### config.mk
export PLATFORM = ihp-sg13g2
export DESIGN_NAME = multi_core_cpu
export DESIGN_NICKNAME = d
export VERILOG_FILES = /design/src/rtl/multi_core_cpu.sv
export SDC_FILE = /design/constraint.sdc
export NUM_CORES = 1
export LEC_CHECK = 0
export BUFFER_PORTS_ARGS = -buffer_cell sg13g2_buf_2
export CORE_MARGIN = 24
export CORE_UTILIZATION = 40
export DETAILED_ROUTE_END_ITERATION = 7
export GPL_TIMING_DRIVEN = 0
export MAX_ROUTING_LAYER = Metal4
export PLACE_DENSITY_LB_ADDON = 0.25
export RECOVER_POWER = 50
export SYNTH_ARGS = -nofsm -noshare
export SYNTH_HDL_FRONTEND = slang
export SYNTH_SLANG_ARGS = --single-unit
### constraint.sdc
create_clock -name sys_clk -period 2.75 [get_ports sys_clk]
set_input_delay 0.275 -clock sys_clk [delete_from_list [all_inputs] [get_ports sys_clk]]
set_output_delay 0.275 -clock sys_clk [all_outputs]
set_load 0.01 [all_outputs]
### src/rtl/multi_core_cpu.sv
// multi_core_cpu: two independent single-cycle register-machine cores with private ROMs
// Optional feature macro: SECOND_CORE_EN (defined: core 1 present; undefined: result2/carry2 tied to 0)
// Ports:
//   sys_clk  in   single clock, all state updates on rising edge
//   reset    in   synchronous active-high reset
//   carry    out  core 0 carry/borrow flag
//   carry2   out  core 1 carry/borrow flag
//   result   out  core 0 output register (DATA_SIZE)
//   result2  out  core 1 output register (DATA_SIZE)
module mcc_core #(
    parameter int DATA_SIZE = 32,
    parameter int MEM_SIZE  = 8,
    parameter int CORE_ID   = 0
) (
    input  logic                 clk_i,
    input  logic                 rst_i,
    output logic                 carry_o,
    output logic [DATA_SIZE-1:0] result_o
);
    localparam int PW = $clog2(MEM_SIZE);
    localparam logic [15:0] ROM0 [8] = '{16'h1005, 16'h1407, 16'h2100, 16'h7000,
                                         16'h3400, 16'h7400, 16'hF000, 16'h0000};
    localparam logic [15:0] ROM1 [8] = '{16'h1003, 16'h8004, 16'h7000, 16'h1402,
                                         16'h2100, 16'h7000, 16'h9004, 16'h0000};
    logic [PW-1:0]        pc_q, pc_d;
    logic [DATA_SIZE-1:0] r_q [4];
    logic [DATA_SIZE-1:0] r_d [4];
    logic                 carry_q, carry_d, halted_q, halted_d;
    logic [DATA_SIZE-1:0] result_q, result_d;
    logic [15:0]          instr;
    logic [3:0]           op;
    logic [1:0]           rd, rs;
    logic [DATA_SIZE-1:0] imm, a, b;
    logic [DATA_SIZE:0]   sum;
    // ROM slots past index 7 read as NOP when MEM_SIZE is larger
    assign instr = (32'(pc_q) < 32'd8) ? (CORE_ID == 0 ? ROM0[pc_q[2:0]] : ROM1[pc_q[2:0]]) : 16'h0000;
    assign op    = instr[15:12];
    assign rd    = instr[11:10];
    assign rs    = instr[9:8];
    assign imm   = DATA_SIZE'(instr[7:0]);
    assign a     = r_q[rd];
    assign b     = (op == 4'h8) ? imm : r_q[rs];
    assign sum   = {1'b0, a} + {1'b0, b};
    always_comb begin
        pc_d     = halted_q ? pc_q : pc_q + 1'b1;
        r_d      = r_q;
        carry_d  = carry_q;
        result_d = result_q;
        halted_d = halted_q;
        if (!halted_q) begin
            case (op)
                4'h1: r_d[rd] = imm;
                4'h2, 4'h8: {carry_d, r_d[rd]} = sum;
                4'h3: begin
                    r_d[rd] = a - b;
                    carry_d = a < b;
                end
                4'h4: r_d[rd] = a & b;
                4'h5: r_d[rd] = a | b;
                4'h6: r_d[rd] = a ^ b;
                4'h7: result_d = a;
                4'h9: pc_d = instr[PW-1:0];
                4'hF: begin
                    pc_d     = pc_q;
                    halted_d = 1'b1;
                end
                default: ;
            endcase
        end
    end
    always_ff @(posedge clk_i) begin
        if (rst_i) begin
            pc_q     <= '0;
            r_q      <= '{default: '0};
            carry_q  <= 1'b0;
            result_q <= '0;
            halted_q <= 1'b0;
        end else begin
            pc_q     <= pc_d;
            r_q      <= r_d;
            carry_q  <= carry_d;
            result_q <= result_d;
            halted_q <= halted_d;
        end
    end
    assign carry_o  = carry_q;
    assign result_o = result_q;
endmodule

module multi_core_cpu #(
    parameter int DATA_SIZE = 32,
    parameter int MEM_SIZE  = 8
) (
    input  logic                 sys_clk,
    input  logic                 reset,
    output logic                 carry,
    output logic                 carry2,
    output logic [DATA_SIZE-1:0] result,
    output logic [DATA_SIZE-1:0] result2
);
    mcc_core #(.DATA_SIZE(DATA_SIZE), .MEM_SIZE(MEM_SIZE), .CORE_ID(0)) u_core0 (
        .clk_i(sys_clk), .rst_i(reset), .carry_o(carry), .result_o(result)
    );
`ifdef SECOND_CORE_EN
    mcc_core #(.DATA_SIZE(DATA_SIZE), .MEM_SIZE(MEM_SIZE), .CORE_ID(1)) u_core1 (
        .clk_i(sys_clk), .rst_i(reset), .carry_o(carry2), .result_o(result2)
    );
`else
    assign carry2  = 1'b0;
    assign result2 = '0;
`endif
endmodule

### ihp-sg13g2_excerpts/config.mk
# From ihp-sg13g2/config.mk (excerpt)
# The design's config.mk overrides what is set with ?=.
export DONT_USE_CELLS += \
sg13g2_lgcp_1 \
sg13g2_sighold \
sg13g2_slgcp_1 \
sg13g2_dfrbp_2
export IO_PLACER_V ?= Metal2
export IO_PLACER_H ?= Metal3
export CORE_MARGIN ?= 17.5
export PLACE_DENSITY ?= 0.65
export MIN_ROUTING_LAYER    ?= Metal2
export MAX_ROUTING_LAYER    ?= Metal5
### ihp-sg13g2_excerpts/tech.lef
# From ihp-sg13g2/lef/sg13g2_tech.lef (excerpt)
LAYER Metal1
  TYPE ROUTING ;
  DIRECTION HORIZONTAL ;
  PITCH 0.42 ;
  WIDTH 0.16 ;
END Metal1
LAYER Metal2
  TYPE ROUTING ;
  DIRECTION VERTICAL ;
  PITCH 0.48 ;
  WIDTH 0.20 ;
END Metal2
LAYER Metal3
  TYPE ROUTING ;
  DIRECTION HORIZONTAL ;
  PITCH 0.42 ;
  WIDTH 0.20 ;
END Metal3
LAYER Metal4
  TYPE ROUTING ;
  DIRECTION VERTICAL ;
  PITCH 0.48 ;
  WIDTH 0.20 ;
END Metal4
LAYER Metal5
  TYPE ROUTING ;
  DIRECTION HORIZONTAL ;
  PITCH 0.42 ;
  WIDTH 0.20 ;
END Metal5
# From ihp-sg13g2/lef/sg13g2_stdcell.lef (excerpt)
SITE CoreSite
  CLASS CORE ;
  SIZE 0.48 BY 3.78 ;
END CoreSite
### ihp-sg13g2_excerpts/setRC.tcl
# From ihp-sg13g2/setRC.tcl (excerpt)
# Resistance in kohm and capacitance in pF, per um of wire. Final timing uses extracted values instead.
set_layer_rc -layer Metal2 -resistance 2.53519E-03 -capacitance 1.69121E-04
set_layer_rc -layer Metal3 -resistance 1.54329E-03 -capacitance 1.82832E-04
set_layer_rc -layer Metal4 -resistance 6.31424E-04 -capacitance 1.66454E-04
set_layer_rc -layer Metal5 -resistance 6.84051E-04 -capacitance 8.57431E-05
set_wire_rc -signal -resistance 2.07259E-03 -capacitance 1.73072E-04
set_wire_rc -clock -resistance 2.48603E-03 -capacitance 1.44812E-04
### ihp-sg13g2_excerpts/cells.lib
/* Excerpt of the cell library that the flow read, with its values unchanged. It holds, for a
   selection of cell families, the type with the most total area after synthesis of the first run.
   Some cells of the worst setup path after synthesis of the first run are included. Some of that
   path's arcs have their delay table, with only the index points near the path's slews and loads.
   Of an arc's conditions, only those that set its delay on the path are kept. Everything else is
   left out. */
/* ihp-sg13g2/lib/sg13g2_stdcell_typ_1p20V_25C.lib */
library (sg13g2_stdcell_typ_1p20V_25C) {
  delay_model : table_lookup;
  capacitive_load_unit (1,pf);
  leakage_power_unit : "1pW";
  time_unit : "1ns";
  voltage_unit : "1V";
  nom_temperature : 25;
  nom_voltage : 1.2;
  operating_conditions (sg13g2_stdcell_typ_1p20V_25C) {
    process : 1;
    temperature : 25;
    voltage : 1.2;
  }
  lu_table_template (TIMING_DELAY_7x7ds1) {
    variable_1 : input_net_transition;
    variable_2 : total_output_net_capacitance;
  }
  cell (sg13g2_a21oi_1) {
    area : 9.072;
    cell_leakage_power : 114.477;
    pin (Y) {
      direction : "output";
      function : "!((A1*A2)+B1)";
    }
    pin (A1) {
      direction : "input";
      capacitance : 0.00301392;
      rise_capacitance : 0.00298592;
      fall_capacitance : 0.00304192;
    }
    pin (A2) {
      direction : "input";
      capacitance : 0.00304949;
      rise_capacitance : 0.00309582;
      fall_capacitance : 0.00300316;
    }
    pin (B1) {
      direction : "input";
      capacitance : 0.00287829;
      rise_capacitance : 0.0029488;
      fall_capacitance : 0.00280779;
    }
  }
  cell (sg13g2_a221oi_1) {
    area : 14.5152;
    pin (Y) {
      direction : "output";
      function : "!((A1*A2)+(B1*B2)+C1)";
      timing () {
        related_pin : "B2";
        timing_sense : negative_unate;
        timing_type : combinational;
        when : "(A1 * !A2 * B1 * !C1)";
        cell_rise (TIMING_DELAY_7x7ds1) {
          index_1 ("0.0966, 0.174, 0.3294");
          index_2 ("0.001, 0.0234");
          values ( \
            "0.136267, 0.33759", \
            "0.157489, 0.364341", \
            "0.190059, 0.415989" \
          );
        }
      }
    }
    pin (A1) {
      direction : "input";
      capacitance : 0.00296655;
      rise_capacitance : 0.00294125;
      fall_capacitance : 0.00299185;
    }
    pin (A2) {
      direction : "input";
      capacitance : 0.00300247;
      rise_capacitance : 0.00305076;
      fall_capacitance : 0.00295419;
    }
    pin (B1) {
      direction : "input";
      capacitance : 0.00292453;
      rise_capacitance : 0.00291621;
      fall_capacitance : 0.00293285;
    }
    pin (B2) {
      direction : "input";
      capacitance : 0.00302059;
      rise_capacitance : 0.00308525;
      fall_capacitance : 0.00295594;
    }
    pin (C1) {
      direction : "input";
      capacitance : 0.0028559;
      rise_capacitance : 0.00293337;
      fall_capacitance : 0.00277843;
    }
  }
  cell (sg13g2_buf_4) {
    area : 14.5152;
    pin (X) {
      direction : "output";
      function : "A";
      timing () {
        related_pin : "A";
        timing_sense : positive_unate;
        timing_type : combinational;
        cell_rise (TIMING_DELAY_7x7ds1) {
          index_1 ("0.0186, 0.0966, 0.174");
          index_2 ("0.001, 0.0936");
          values ( \
            "0.0708627, 0.146472", \
            "0.112562, 0.189354", \
            "0.142069, 0.221334" \
          );
        }
      }
    }
    pin (A) {
      direction : "input";
      capacitance : 0.00370215;
      rise_capacitance : 0.0038592;
      fall_capacitance : 0.00354511;
    }
  }
  cell (sg13g2_dfrbpq_1) {
    area : 48.9888;
    cell_leakage_power : 510.516;
    pin (Q) {
      direction : "output";
      function : "IQ";
      timing () {
        related_pin : "CLK";
        timing_sense : non_unate;
        timing_type : rising_edge;
        cell_fall (TIMING_DELAY_7x7ds1) {
          index_1 ("0.0186, 0.0966");
          index_2 ("0.001, 0.0234, 0.039");
          values ( \
            "0.154285, 0.209118, 0.243731", \
            "0.191894, 0.246853, 0.281603" \
          );
        }
      }
    }
    pin (CLK) {
      direction : "input";
      capacitance : 0.00276968;
      rise_capacitance : 0.00296935;
      fall_capacitance : 0.00253673;
    }
    pin (D) {
      direction : "input";
      capacitance : 0.00141962;
      rise_capacitance : 0.00140953;
      fall_capacitance : 0.00142972;
    }
    pin (RESET_B) {
      direction : "input";
      capacitance : 0.00508666;
      rise_capacitance : 0.00509659;
      fall_capacitance : 0.00507838;
    }
    ff (IQ,IQN) {
      clear : "RESET_B'";
      clocked_on : "CLK";
      next_state : "D";
    }
  }
  cell (sg13g2_mux2_1) {
    area : 18.144;
    pin (X) {
      direction : "output";
      function : "(!S*A0)+(S*A1)";
      timing () {
        related_pin : "S";
        timing_sense : negative_unate;
        timing_type : combinational;
        when : "(A0 * !A1)";
        cell_fall (TIMING_DELAY_7x7ds1) {
          index_1 ("0.0186, 0.0966, 0.174");
          index_2 ("0.001, 0.0234, 0.039");
          values ( \
            "0.138607, 0.204684, 0.240811", \
            "0.171992, 0.237997, 0.274246", \
            "0.193266, 0.259153, 0.295551" \
          );
        }
      }
    }
    pin (A0) {
      direction : "input";
      capacitance : 0.00278055;
      rise_capacitance : 0.00282301;
      fall_capacitance : 0.00273808;
    }
    pin (A1) {
      direction : "input";
      capacitance : 0.00288461;
      rise_capacitance : 0.0029269;
      fall_capacitance : 0.00284232;
    }
    pin (S) {
      direction : "input";
      capacitance : 0.00505031;
      rise_capacitance : 0.00509659;
      fall_capacitance : 0.00500403;
    }
  }
  cell (sg13g2_nand2_1) {
    area : 7.2576;
    cell_leakage_power : 81.2456;
    pin (Y) {
      direction : "output";
      function : "!(A*B)";
    }
    pin (A) {
      direction : "input";
      capacitance : 0.00288593;
      rise_capacitance : 0.00292764;
      fall_capacitance : 0.00284422;
    }
    pin (B) {
      direction : "input";
      capacitance : 0.00297812;
      rise_capacitance : 0.00309603;
      fall_capacitance : 0.0028602;
    }
  }
  cell (sg13g2_nor2_1) {
    area : 7.2576;
    cell_leakage_power : 82.9235;
    pin (Y) {
      direction : "output";
      function : "!(A+B)";
    }
    pin (A) {
      direction : "input";
      capacitance : 0.00304068;
      rise_capacitance : 0.00301218;
      fall_capacitance : 0.00306918;
    }
    pin (B) {
      direction : "input";
      capacitance : 0.00291906;
      rise_capacitance : 0.00299277;
      fall_capacitance : 0.00284534;
    }
  }
  cell (sg13g2_o21ai_1) {
    area : 9.072;
    cell_leakage_power : 126.64;
    pin (Y) {
      direction : "output";
      function : "!((A1+A2)*B1)";
      timing () {
        related_pin : "B1";
        timing_sense : negative_unate;
        timing_type : combinational;
        when : "(!A1 * A2)";
        cell_fall (TIMING_DELAY_7x7ds1) {
          index_1 ("0.0186, 0.0966");
          index_2 ("0.001, 0.0234");
          values ( \
            "0.0305325, 0.125421", \
            "0.0513187, 0.164905" \
          );
        }
      }
    }
    pin (A1) {
      direction : "input";
      capacitance : 0.00337155;
      rise_capacitance : 0.00346418;
      fall_capacitance : 0.00327892;
    }
    pin (A2) {
      direction : "input";
      capacitance : 0.0033406;
      rise_capacitance : 0.00352754;
      fall_capacitance : 0.00315366;
    }
    pin (B1) {
      direction : "input";
      capacitance : 0.00320963;
      rise_capacitance : 0.00329962;
      fall_capacitance : 0.00311964;
    }
  }
}
-- Use of the excerpt's cells after synthesis of the first run
- cells by type (cell ; number ; area of all instances (µm²)):
    dfrbpq_1 ; 101 ; 4947.9
    a21oi_1 ; 147 ; 1333.6
    nand2_1 ; 181 ; 1313.6
    nor2_1 ; 156 ; 1132.2
    o21ai_1 ; 123 ; 1115.9
    a221oi_1 ; 31 ; 450.0
    mux2_1 ; 9 ; 163.3
    buf_4 ; 5 ; 72.6
    other types (28) ; 609 ; 5866.3
    total ; 1362 ; 16395.3

-- Cell delays on the worst setup path before layout of the first run
No wires, ideal clock.
- kind: register -> register
- launch clock arrival: 0.0000 ns
- arcs (cell ; arc ; edge in and out ; input transition (ns) ; fanout ; output load (pF) ; arc delay (ns) ; output arrival (ns)):
    dfrbpq_1 ; CLK to Q ; rise to fall ; 0.0000 ; 1 ; 0.0168 ; 0.1839 ; 0.1839
    buf_16 ; A to X ; fall to fall ; 0.0597 ; 8 ; 0.0252 ; 0.0870 ; 0.2709
    o21ai_1 ; A1 to Y ; fall to rise ; 0.0221 ; 1 ; 0.0087 ; 0.1221 ; 0.3930
    buf_8 ; A to X ; rise to rise ; 0.1238 ; 10 ; 0.0265 ; 0.1126 ; 0.5056
    and2_2 ; A to X ; rise to rise ; 0.0315 ; 1 ; 0.0087 ; 0.1012 ; 0.6068
    buf_8 ; A to X ; rise to rise ; 0.0372 ; 6 ; 0.0331 ; 0.0775 ; 0.6843
    o21ai_1 ; B1 to Y ; rise to fall ; 0.0307 ; 4 ; 0.0144 ; 0.0924 ; 0.7766
    a221oi_1 ; B2 to Y ; fall to rise ; 0.1057 ; 3 ; 0.0116 ; 0.2340 ; 1.0107
    o21ai_1 ; A1 to Y ; rise to fall ; 0.2143 ; 3 ; 0.0086 ; 0.1376 ; 1.1483
    a22oi_1 ; B1 to Y ; fall to rise ; 0.0912 ; 4 ; 0.0144 ; 0.1677 ; 1.3160
    o21ai_1 ; A1 to Y ; rise to fall ; 0.1634 ; 2 ; 0.0066 ; 0.1160 ; 1.4320
    o21ai_1 ; A1 to Y ; fall to rise ; 0.0733 ; 1 ; 0.0039 ; 0.1072 ; 1.5392
    buf_4 ; A to X ; rise to rise ; 0.0787 ; 6 ; 0.0204 ; 0.1190 ; 1.6582
    a221oi_1 ; A1 to Y ; rise to fall ; 0.0397 ; 2 ; 0.0052 ; 0.0804 ; 1.7386
    a21o_1 ; A2 to X ; fall to fall ; 0.0806 ; 1 ; 0.0029 ; 0.1309 ; 1.8695
    a22oi_1 ; B1 to Y ; fall to rise ; 0.0278 ; 2 ; 0.0102 ; 0.1152 ; 1.9846
    mux2_1 ; S to X ; rise to fall ; 0.1249 ; 1 ; 0.0025 ; 0.1841 ; 2.1688
    or2_1 ; A to X ; fall to fall ; 0.0343 ; 1 ; 0.0014 ; 0.0999 ; 2.2686
- arrival: 2.2686 ns
- data required time: 2.6309 ns
- slack: 0.3623 ns

==> results.py, run 1 <==
metrics = {
    "layout": {
        "layout_common_cells": "292 x buf_1, 178 x nand2_1, 154 x nor2_1",
        "fillers": 2475,
        "design_area_sq_um": 20100,
        "post_route_cells_drive_above_1_share": 0.0687,
        "final_common_cell": "buf_1",
        "antennaDiodeCount": 0,
        "multiInputGateArea_sq_um": 9860,
        "seq_area_sq_um": 4950,
        "layout.nets": 1710,
        "syn_to_final_growth_pct": 22.5,
        "fin_cells": 1717,
    },
    "global_route": {
        "grt_max_degree": 17,
        "grt_usage": 0.142,
        "antenna_found_initial": 0,
        "grt_pass1_vias": 10114,
        "grt_first_pass_wirelength_um": 72800,
        "grt_overflow": 0,
    },
    "sta": {
        "hold_violations": 0,
        "setup_tns_ns": -0.00981,
        "slew-limit-headroom": 0.803,
        "rsz0062_at_grt": "true",
        "worst_pin_slew_ns": 0.494,
        "setup-violations-final": 1,
        "period_needed_ns": 2.76,
        "fmaxAchievable_mhz": 362,
        "finalMaxSlewViolations": 0,
        "min_period_over_period": 1.00,
        "drv_fanout": 1,
        "fin_ws_ns": -0.00981,
        "fin_skew_ns": 0.00545,
    },
    "setup_path": {
        "cp.required_ns": 2.92,
        "reg2reg_to": "u_core0.r_q[127]$_SDFFE_PP0P_",
        "r2r_cells": 20,
        "cp_max_fo": 6,
        "r2r_start": "u_core0.pc_q[2]$_SDFFE_PP0P_",
        "crit_type": "reg2reg",
        "start_kind": "flop",
        "end_kind": "flop",
        "arrival_ns": 2.93,
        "reg2reg_slack_ns": -0.01,
    },
    "yosys": {
        "synthTopCellsByArea": "dfrbpq_1 30%, a21oi_1 8.1%, nand2_1 8.0%, nor2_1 6.9%, o21ai_1 6.8%",
        "ys_seq_elements": 101,
        "yosysSeqAreaShare": 0.302,
        "ys_types": 36,
        "yosys_warnings": 1,
        "syn-cell-area_sq_um": 16400,
        "synth_top_area_share": 0.302,
        "syn-mean-instance-area_sq_um": 12.0,
        "syn_inst": 1362,
        "yosysTopAreaCell": "dfrbpq_1",
    },
    "status": {
        "violations": "max-fanout violations, negative setup slack",
        "status": "finished with violations",
    },
    "place": {
        "placed_area_sq_um": 18300,
        "gp_congestion": 0.595,
        "place.detailed.instances": 1619,
        "place_hpwl_um": 39000,
        "io_buffers": 33,
        "preCtsSetupSlack_ns": -0.909,
    },
    "pwr": {
        "p_switching_mw": 1.30,
        "irDropWorstVdd_v": 0.00907,
        "clkPwrFrac": 0.294,
        "switching_share": 0.277,
        "combPwrFrac": 0.270,
        "power_mw": 4.69,
        "p_int_mw": 3.39,
        "seqPwrFrac": 0.436,
        "power_density_nw_per_um2": 233,
        "p_leak_nw": 1300,
    },
    "clock_tree": {
        "cts_tree": "done",
        "clk_latency_ns": 0.31,
        "cts_buffers": 17,
        "hold_buffers": 0,
        "h-tree-depth": 4,
        "cts_root_buf": "buf_8",
        "cts_max_path_buffers": 2,
        "clkSinkCount": 101,
        "clkTransAtPathRegs_ns": 0.03,
    },
    "run": {
        "drv_cap": 0,
    },
    "route": {
        "antenna_left": 0,
        "wl_per_cell_um": 29.2,
        "drc": 0,
        "wl_um": 50200,
        "vias_per_cell": 6.37,
        "drt_first_pass_iters": 5,
        "vias": 10934,
        "drt-metal2-wl_um": 23000,
        "wl_metal4_um": 4680,
        "dr.first_iter.drc_count": 908,
        "wl_metal3_um": 22500,
    },
    "min_path": {
        "min_to": "u_core0.result_o[22]$_SDFFE_PP0P_",
        "hold_class": "reg2reg",
        "worstHoldPathCells": 2,
        "min_from": "u_core0.result_o[22]$_SDFFE_PP0P_",
    },
    "die": {
        "start_util": 0.413,
        "dieArea_sq_um": 62700,
        "ios": 68,
        "core.rowCount": 52,
        "tap_cells": 0,
        "die_h_um": 250,
        "core-area_sq_um": 39700,
        "die_x_um": 250,
    },
}
## critical path, stage by stage, from the launching register on
cell      delay (ns)
dfrbpq_2        0.21
o21ai_1         0.14
buf_8           0.12
buf_16          0.07
and2_2          0.12
buf_16          0.08
buf_16          0.06
nand4_1         0.15
buf_1           0.12
nor4_2          0.20
o21ai_1         0.08
buf_2           0.13
a22oi_1         0.16
nor4_2          0.08
nor4_2          0.12
buf_2           0.13
a221oi_1        0.09
a221oi_1        0.19
nand3_1         0.14
xnor2_1         0.12
o21ai_1         0.10
## synth_stat cells, drive strengths merged
cell / number
nand2: 181
xnor2: 37
a22oi: 86
a21oi: 148
or3: 4
and3: 10
nand3b: 5
a221oi: 31
dfrbpq: 101
nor4: 8
inv: 51
mux2: 9
or2: 8
tiehi: 1
nor3: 19
a21o: 20
nand2b: 61
buf: 171
tielo: 1
nand3: 33
and2: 22
nor2b: 33
and4: 4
o21ai: 123
nor2: 158
or4: 1
nand4: 16
xor2: 20
## what timing repair did
action / in CTS / in global routing
setup buffers: 30 / 45
pin swaps: 33 / 54
hold endpoints to repair: 0 / 0
gates resized for setup: 54 / 51
setup endpoints to repair: 81 / 67
## cells by family after synthesis
group | Yosys count | synth area share
simple gates | 563 | 0.284
compound gates | 408 | 0.250
buf+inv | 222 | 0.103
flops | 101 | 0.302
xor+xnor | 57 | 0.0505
mux | 9 | 0.00996
other cells | 2 | 0.000885
## area by class of cell
type / instances / share of cell area
inverter: 51 / 0.0138
clock buffer: 17 / 0.0373
multi-input combinational: 1037 / 0.491
timing repair buffer: 198 / 0.0902
buffer: 168 / 0.0698
sequential: 101 / 0.247
clock inverter: 11 / 0.00298
tie: 134 / 0.0484
## power groups by stage
stage                     logic [mW]  registers [mW]  clock network, mW
after detailed placement        1.04            2.06                  0
after global placement         0.958            2.06                  0
after global routing            1.35            2.05               1.46
after CTS                       1.12            2.04               1.40
final                           1.27            2.05               1.38
after floorplan                0.651            2.06                  0
## worst max path at each step
stage,startpoint,endpoint,slack (ns)
after floorplan,u_core0.pc_q[2]$_SDFFE_PP0P_,u_core0.r_q[94]$_SDFFE_PP0P_,0.36
final,u_core0.pc_q[2]$_SDFFE_PP0P_,u_core0.r_q[127]$_SDFFE_PP0P_,-0.01
after detailed placement,u_core0.pc_q[0]$_SDFFE_PP0P_,u_core0.result_o[1]$_SDFFE_PP0P_,-0.91
after CTS,u_core0.pc_q[0]$_SDFFE_PP0P_,u_core0.r_q[94]$_SDFFE_PP0P_,0.0002
after global placement,u_core0.pc_q[2]$_SDFFE_PP0P_,u_core0.r_q[127]$_SDFFE_PP0P_,-0.23
after global routing,u_core0.pc_q[2]$_SDFFE_PP0P_,u_core0.r_q[127]$_SDFFE_PP0P_,-0.09
## through the flow
step / hold slack [ns] / util
floorplan: 0.299 / -
global placement: 0.292 / 0.445
detailed placement: 0.294 / 0.461
CTS: 0.303 / 0.493
global route: 0.317 / 0.506
finish: 0.301 / 0.506
## registers in the layout (all words and copies together), names as in the netlist
register          flops
u_core0.carry_o       1
u_core0.halted_q      1
u_core0.pc_q          3
u_core0.r_q          64
u_core0.result_o     32
## layer usage
| metal | up-vias | GRT usage | share of wire |
|---|---|---|---|
| Metal1 | 5261 | - | - |
| Metal5 | - | - | 0 |
| Metal2 | 4987 | 0.246 | 0.46 |
| Metal4 | 0 | 0.00408 | 0.093 |
| Metal3 | 686 | 0.168 | 0.45 |
Power figures use the tool's default switching activity.
==> inputs of run 2 (changes only) <==
ABC_AREA = 1   (was unset)
PLACE_DENSITY_LB_ADDON = unset   (was 0.25)
SETUP_SLACK_MARGIN = 0.5   (was unset)
==> run 2 against run 1 <==
Effect of this change: the run still ends with max-fanout violations, negative setup slack unresolved; wire length fell by 0.61%; utilization grew 12 points; cell area is 3.6% higher; non-clock buffer count grew 262; worst setup slack worse by 2.3 ns; sequential power is 4% higher; fmax fell by 45%; total power up 28%; critical endpoint is now u_core0.r_q[67]$_SDFFE_PP0P_; combinational power grew 93%; highest routed layer unchanged; global-route usage grew 0.060 points; clock power about the same.
==> results.py, run 2 <==
metrics = {
    "sta": {
        "setup-violations-final": 51,
        "worst_pin_slew_ns": 0.337,
        "fin_skew_ns": 0.0104,
        "hold_violations": 0,
        "fmaxAchievable_mhz": 199,
        "drv_fanout": 1,
        "min_period_over_period": 1.83,
        "slew-limit-headroom": 0.866,
        "period_needed_ns": 5.03,
        "finalMaxSlewViolations": 0,
        "fin_ws_ns": -2.28,
        "rsz0062_at_grt": "true",
    },
    "place": {
        "io_buffers": 33,
        "place_hpwl_um": 26300,
        "gp_congestion": 0.596,
        "placed_area_sq_um": 15300,
    },
    "setup_path": {
        "cp_common_cell": "buf_1",
        "crit_type": "reg2reg",
        "slowest_delay_ns": 0.27,
        "end_kind": "flop",
        "slowest_stage": "o21ai_1",
        "arrival_ns": 5.20,
        "cp.required_ns": 2.92,
        "reg2reg_slack_ns": -2.28,
        "start_kind": "flop",
        "cp_max_fo": 5,
    },
    "route": {
        "drc": 0,
        "wl_per_cell_um": 27.4,
        "vias": 10783,
        "wl_metal3_um": 18000,
        "antenna_left": 0,
        "vias_per_cell": 5.93,
        "drt_first_pass_iters": 5,
        "drt-metal2-wl_um": 22100,
        "wl_metal4_um": 9770,
        "wl_um": 49900,
        "dr.first_iter.drc_count": 1063,
    },
    "yosys": {
        "ys.flop_type": "dfrbpq_1",
        "synth_top_area_share": 0.363,
        "syn_inst": 1113,
        "ys_seq_elements": 101,
        "syn-mean-instance-area_sq_um": 12.3,
        "synthTopCellsByArea": "dfrbpq_1 36%, a21oi_1 11%, nand2_1 7.5%, nor2_1 6.5%, nand2_2 5.7%",
        "syn-cell-area_sq_um": 13600,
        "yosys_warnings": 1,
        "yosys-top-cells-count": "171 x a21oi_1, 141 x nand2_1, 125 x inv_1",
        "synth.most_common_cell": "a21oi_1",
        "ys_types": 33,
        "yosysTopAreaCell": "dfrbpq_1",
        "yosysSeqAreaShare": 0.363,
    },
    "die": {
        "core.rowCount": 48,
        "tap_cells": 0,
        "start_util": 0.408,
        "die_h_um": 233,
        "ios": 68,
        "die_x_um": 233,
        "core-area_sq_um": 33400,
        "dieArea_sq_um": 54100,
    },
    "layout": {
        "fillers": 1695,
        "post_route_cells_drive_above_1_share": 0.199,
        "syn_to_final_growth_pct": 52.6,
        "max_flop_register": "u_core0.r_q",
        "layout_common_cells": "458 x buf_1, 150 x a21oi_1, 126 x inv_1",
        "layout.nets": 1808,
        "design_area_sq_um": 20800,
        "final_util": 0.622,
        "antennaDiodeCount": 0,
        "largest_reg_flops": 64,
        "final_common_cell": "buf_1",
    },
    "global_route": {
        "grt_pass1_vias": 9310,
        "antenna_found_initial": 0,
        "grt_overflow": 0,
        "grt_max_degree": 17,
        "grt_first_pass_wirelength_um": 63500,
        "grt_usage": 0.142,
    },
    "clock_tree": {
        "h-tree-depth": 4,
        "cts_root_buf": "buf_8",
        "clk_latency_ns": 0.31,
        "cts_tree": "done",
        "hold_buffers": 0,
        "cts_max_path_buffers": 2,
        "cts_buffers": 17,
        "clkTransAtPathRegs_ns": 0.03,
        "clkSinkCount": 101,
    },
    "pwr": {
        "p_int_mw": 4.17,
        "p_leak_nw": 950,
        "combPwrFrac": 0.408,
        "irDropWorstVdd_v": 0.00750,
        "power_density_nw_per_um2": 288,
        "power_mw": 5.99,
        "switching_share": 0.303,
        "clkPwrFrac": 0.234,
        "p_switching_mw": 1.82,
        "seqPwrFrac": 0.357,
    },
    "min_path": {
        "hold_class": "in2reg",
    },
    "run": {
        "drv_cap": 0,
    },
    "status": {
        "violations": "max-fanout violations, negative setup slack",
        "status": "finished with violations",
    },
}
==> run 2: cell count changes after synthesis, moves of 29 or more <==
cell,delta
a22oi_1,-81
inv_1,+74
buf_1,-72
nand2_2,+71
o21ai_1,-47
nand2_1,-40
nand3_1,+37
nor2_1,-34
nand2b_1,-29
==> run 2: what timing repair did <==
action / in CTS / in global routing
hold endpoints to repair: 0 / 0
endpoints found under the setup margin: 73 / 67
pin swaps: 22 / 51
setup buffers: 348 / 112
gates resized for setup: 45 / 229
==> run 2: layout make-up <==
class | instances | area, sq um | area share
Multi-Input combinational cell | 797 | 7530 | 0.362
Sequential cell | 101 | 4950 | 0.238
Timing Repair Buffer | 542 | 4840 | 0.233
Tie cell | 134 | 973 | 0.0467
Buffer | 86 | 953 | 0.0458
Clock buffer | 21 | 778 | 0.0374
Inverter | 127 | 728 | 0.0350
Clock inverter | 11 | 59.9 | 0.00288
==> run 2: worst paths after layout <==
kind / depth (start not counted) / to / startpoint
max: 54 / u_core0.r_q[67]$_SDFFE_PP0P_ / u_core0.pc_q[2]$_SDFFE_PP0P_
min: 3 / u_core0.carry_o$_SDFFE_PP0P_ / reset
max reg2reg: 54 / u_core0.r_q[67]$_SDFFE_PP0P_ / u_core0.pc_q[2]$_SDFFE_PP0P_
min reg2reg: 2 / u_core0.r_q[93]$_SDFFE_PP0P_ / u_core0.r_q[93]$_SDFFE_PP0P_
==> run 2: power by group through the flow <==
stage	Clock [mW]	Sequential, mW	Combinational [mW]
2_1_floorplan	0	2.15	0.760
3_3_place_gp	0	2.15	0.979
3_5_place_dp	0	2.15	1.03
4_1_cts	1.40	2.14	1.67
5_1_grt	1.47	2.14	2.60
6_report	1.41	2.14	2.45
==> run 2: routing by layer <==
metal / vias to the layer above / part of all wire / track usage
Metal5: - / 0 / -
Metal4: 0 / 0.20 / 0.0348
Metal3: 1080 / 0.36 / 0.142
Metal2: 4727 / 0.44 / 0.251
Metal1: 4976 / - / -
==> run 2: cells by family (layout without fill, tap and decap cells) <==
| logic type | count (synthesis) | count (layout) | synth area share |
|---|---|---|---|
| simple gates | 494 | 494 | 0.307 |
| buf+inv | 213 | 787 | 0.107 |
| xor+xnor | 18 | 18 | 0.0191 |
| other cells | 2 | 134 | 0.00106 |
| compound gates | 285 | 285 | 0.203 |
| flops | 101 | 101 | 0.363 |
==> run 2: metrics by stage <==
step                worst slack (ns)  hold WS [ns]  instances  TNS (ns)
floorplan                     -0.493         0.287       1245     -6.03
detailed placement             -1.19         0.308       1327    -33.64
global placement               -1.09         0.302       1278    -21.66
CTS                           -0.971         0.141       1707    -28.00
finish                         -2.28         0.158       1819    -55.72
global route                   -2.49         0.128       1819    -66.13
==> run 2: critical path, delay by kind of cell (launching register included) <==
kind	cells	cell delay (ns)
buffers and inverters	43	3.46
AND/OR/NAND/NOR	9	0.83
AO/OA/AOI/OAI	2	0.39
flip-flops	1	0.20
==> inputs of run 3 (changes only) <==
CAP_MARGIN = 20   (was unset)
CORE_MARGIN = 20   (was 24)
SYNTH_HIERARCHICAL = 1   (was unset)
==> run 3 against run 2 <==
Effect of this change: the flow still finishes with violations (max-fanout violations, negative setup slack); via count is 0.51% lower; count of clock-buffer cells in the layout is 4 lower; cell count is 0.55% higher; worst hold slack better by 0.075 ns; register-to-register slack better by 1.5 ns; clock skew is 0.0025 ns lower; largest power group unchanged.
==> results.py, run 3 <==
metrics = {
    "status": {
        "status": "finished with violations",
        "violations": "max-fanout violations, negative setup slack",
    },
    "yosys": {
        "synth_mux_area_frac": 0,
        "synth-xor-area-share": 0.0204,
        "yosys_warnings": 4,
        "synth_comb_area_leader": "simple AND/OR/NAND/NOR gates",
        "synth-compound-area-share": 0.217,
        "ys_types": 33,
        "syn_inst": 1171,
        "syn-cell-area_sq_um": 14300,
        "synth.most_common_cell": "a21oi_1",
        "ys_seq_elements": 101,
        "ys.flop_type": "dfrbpq_1",
        "yosysSeqAreaShare": 0.347,
        "yosysTopAreaCell": "dfrbpq_1",
        "yosys-top-cells-count": "200 x a21oi_1, 136 x nor2_1, 130 x nand2_1",
        "synth_simple_gate_area_frac": 0.313,
        "synthTopCellsByArea": "dfrbpq_1 35%, a21oi_1 13%, nor2_1 6.9%, nand2_2 6.9%, nand2_1 6.6%",
        "synth_top_area_share": 0.347,
        "syn-mean-instance-area_sq_um": 12.2,
    },
    "route": {
        "wl_um": 47000,
        "dr.first_iter.drc_count": 881,
        "antenna_left": 0,
        "vias_per_cell": 5.87,
        "vias": 10728,
        "wl_per_cell_um": 25.7,
        "drc": 0,
        "drt_first_pass_iters": 5,
    },
    "global_route": {
        "grt_pass1_vias": 9901,
        "grt_first_pass_wirelength_um": 67300,
        "antenna_found_initial": 0,
        "grt_max_degree": 17,
        "grt_overflow": 0,
        "grt_usage": 0.155,
    },
    "die": {
        "core-area_sq_um": 34900,
        "die_x_um": 229,
        "dieArea_sq_um": 52300,
        "start_util": 0.409,
        "tap_cells": 0,
        "core.rowCount": 49,
        "die_h_um": 229,
        "ios": 68,
    },
    "place": {
        "gp_congestion": 0.598,
        "place_hpwl_um": 26800,
        "placed_area_sq_um": 15900,
        "io_buffers": 33,
    },
    "clock_tree": {
        "clkTransAtPathRegs_ns": 0.03,
        "cts_root_buf": "buf_8",
        "cts_max_path_buffers": 2,
        "clk_latency_ns": 0.31,
        "cts_buffers": 17,
        "clkSinkCount": 101,
        "h-tree-depth": 4,
        "hold_buffers": 0,
        "cts_tree": "done",
    },
    "sta": {
        "fmaxAchievable_mhz": 287,
        "fin_skew_ns": 0.00781,
        "fin_ws_ns": -0.732,
        "min_period_over_period": 1.27,
        "worst_pin_slew_ns": 0.408,
        "drv_fanout": 1,
        "finalMaxSlewViolations": 0,
        "rsz0062_at_grt": "true",
        "hold_violations": 0,
        "slew-limit-headroom": 0.837,
        "period_needed_ns": 3.48,
        "setup-violations-final": 46,
    },
    "layout": {
        "syn_to_final_growth_pct": 49.9,
        "layout_common_cells": "398 x buf_1, 162 x a21oi_1, 126 x buf_2",
        "design_area_sq_um": 21400,
        "final_common_cell": "buf_1",
        "largest_reg_flops": 64,
        "layout.nets": 1822,
        "max_flop_register": "u_core0/r_q",
        "post_route_cells_drive_above_1_share": 0.222,
        "antennaDiodeCount": 0,
    },
    "pwr": {
        "p_leak_nw": 1010,
        "irDropWorstVdd_v": 0.0120,
        "power_density_nw_per_um2": 278,
        "power_mw": 5.94,
    },
    "setup_path": {
        "r2r_cells": 39,
        "start_kind": "flop",
        "arrival_ns": 3.66,
        "cp_max_fo": 6,
        "cp.required_ns": 2.93,
        "cp_common_cell": "buf_1",
        "crit_type": "reg2reg",
        "slowest_delay_ns": 0.21,
        "end_kind": "flop",
        "slowest_stage": "xor2_1",
    },
    "min_path": {
        "worstHoldPathCells": 3,
        "hold_class": "in2reg",
    },
    "run": {
        "drv_cap": 0,
    },
}
[run 3: power by group]
part	internal (mW)	switching (mW)
Sequential	2.12	0.0437
Clock	0.885	0.482
Combinational	1.17	1.24
[run 3: final cells by class]
class	instances	area, sq um
clock buffer	17	749
multi-input combinational	867	8240
buffer	85	1020
sequential	101	4950
tie	134	973
fill	1781	13500
clock inverter	11	59.9
inverter	116	700
timing repair buffer	498	4670
[run 3: final timing paths]
check | from | endpoint | slack [ns]
worst max register to register | u_core0/pc_q[1]$_SDFFE_PP0P_ | u_core0/r_q[70]$_SDFFE_PP0P_ | -0.73
worst min-delay path | reset | u_core0/r_q[103]$_SDFFE_PP0P_ | 0.23
worst min register to register | u_core0/r_q[77]$_SDFFE_PP0P_ | u_core0/r_q[77]$_SDFFE_PP0P_ | 0.32
worst max-delay path | u_core0/pc_q[1]$_SDFFE_PP0P_ | u_core0/r_q[70]$_SDFFE_PP0P_ | -0.73
[run 3: critical path, delay by kind of cell (launching register included)]
kind                      cells  cell delay (ns)
AOI/OAI and AO/OA             2             0.27
xor gates and xnor gates      1             0.21
buffers and inverters        29             2.23
and+or+nand+nor               7             0.45
DFF                           1             0.20
[run 3: cell families after synthesis]
group	count (synthesis)
xor gates and xnor gates	20
and+or+nand+nor	521
buffers and inverters	201
DFF	101
other	2
AOI/OAI and AO/OA	326
[run 3: repair_timing]
item,in CTS,in global routing
cloned,0,0
gates resized for setup,169,138
setup buffers,371,44
pin swaps,45,43
endpoints found under the setup margin,75,60
[run 3: stage by stage]
stage	utilization	setup WS [ns]	hold WS, ns	cells	TNS [ns]
floorplan	-	0.107	0.283	1303	0
global placement	0.446	-0.303	0.295	1336	-5.19
finish	0.613	-0.732	0.233	1829	-19.48
CTS	0.587	-0.219	0.225	1785	-4.50
global route	0.613	-0.939	0.231	1829	-26.67
detailed placement	0.457	-1.39	0.300	1386	-53.83
[run 3: metal layers]
metal	routed length, um	track usage
Metal2	22000	0.274
Metal3	17900	0.160
Metal4	7050	0.0301
Metal5	0	-
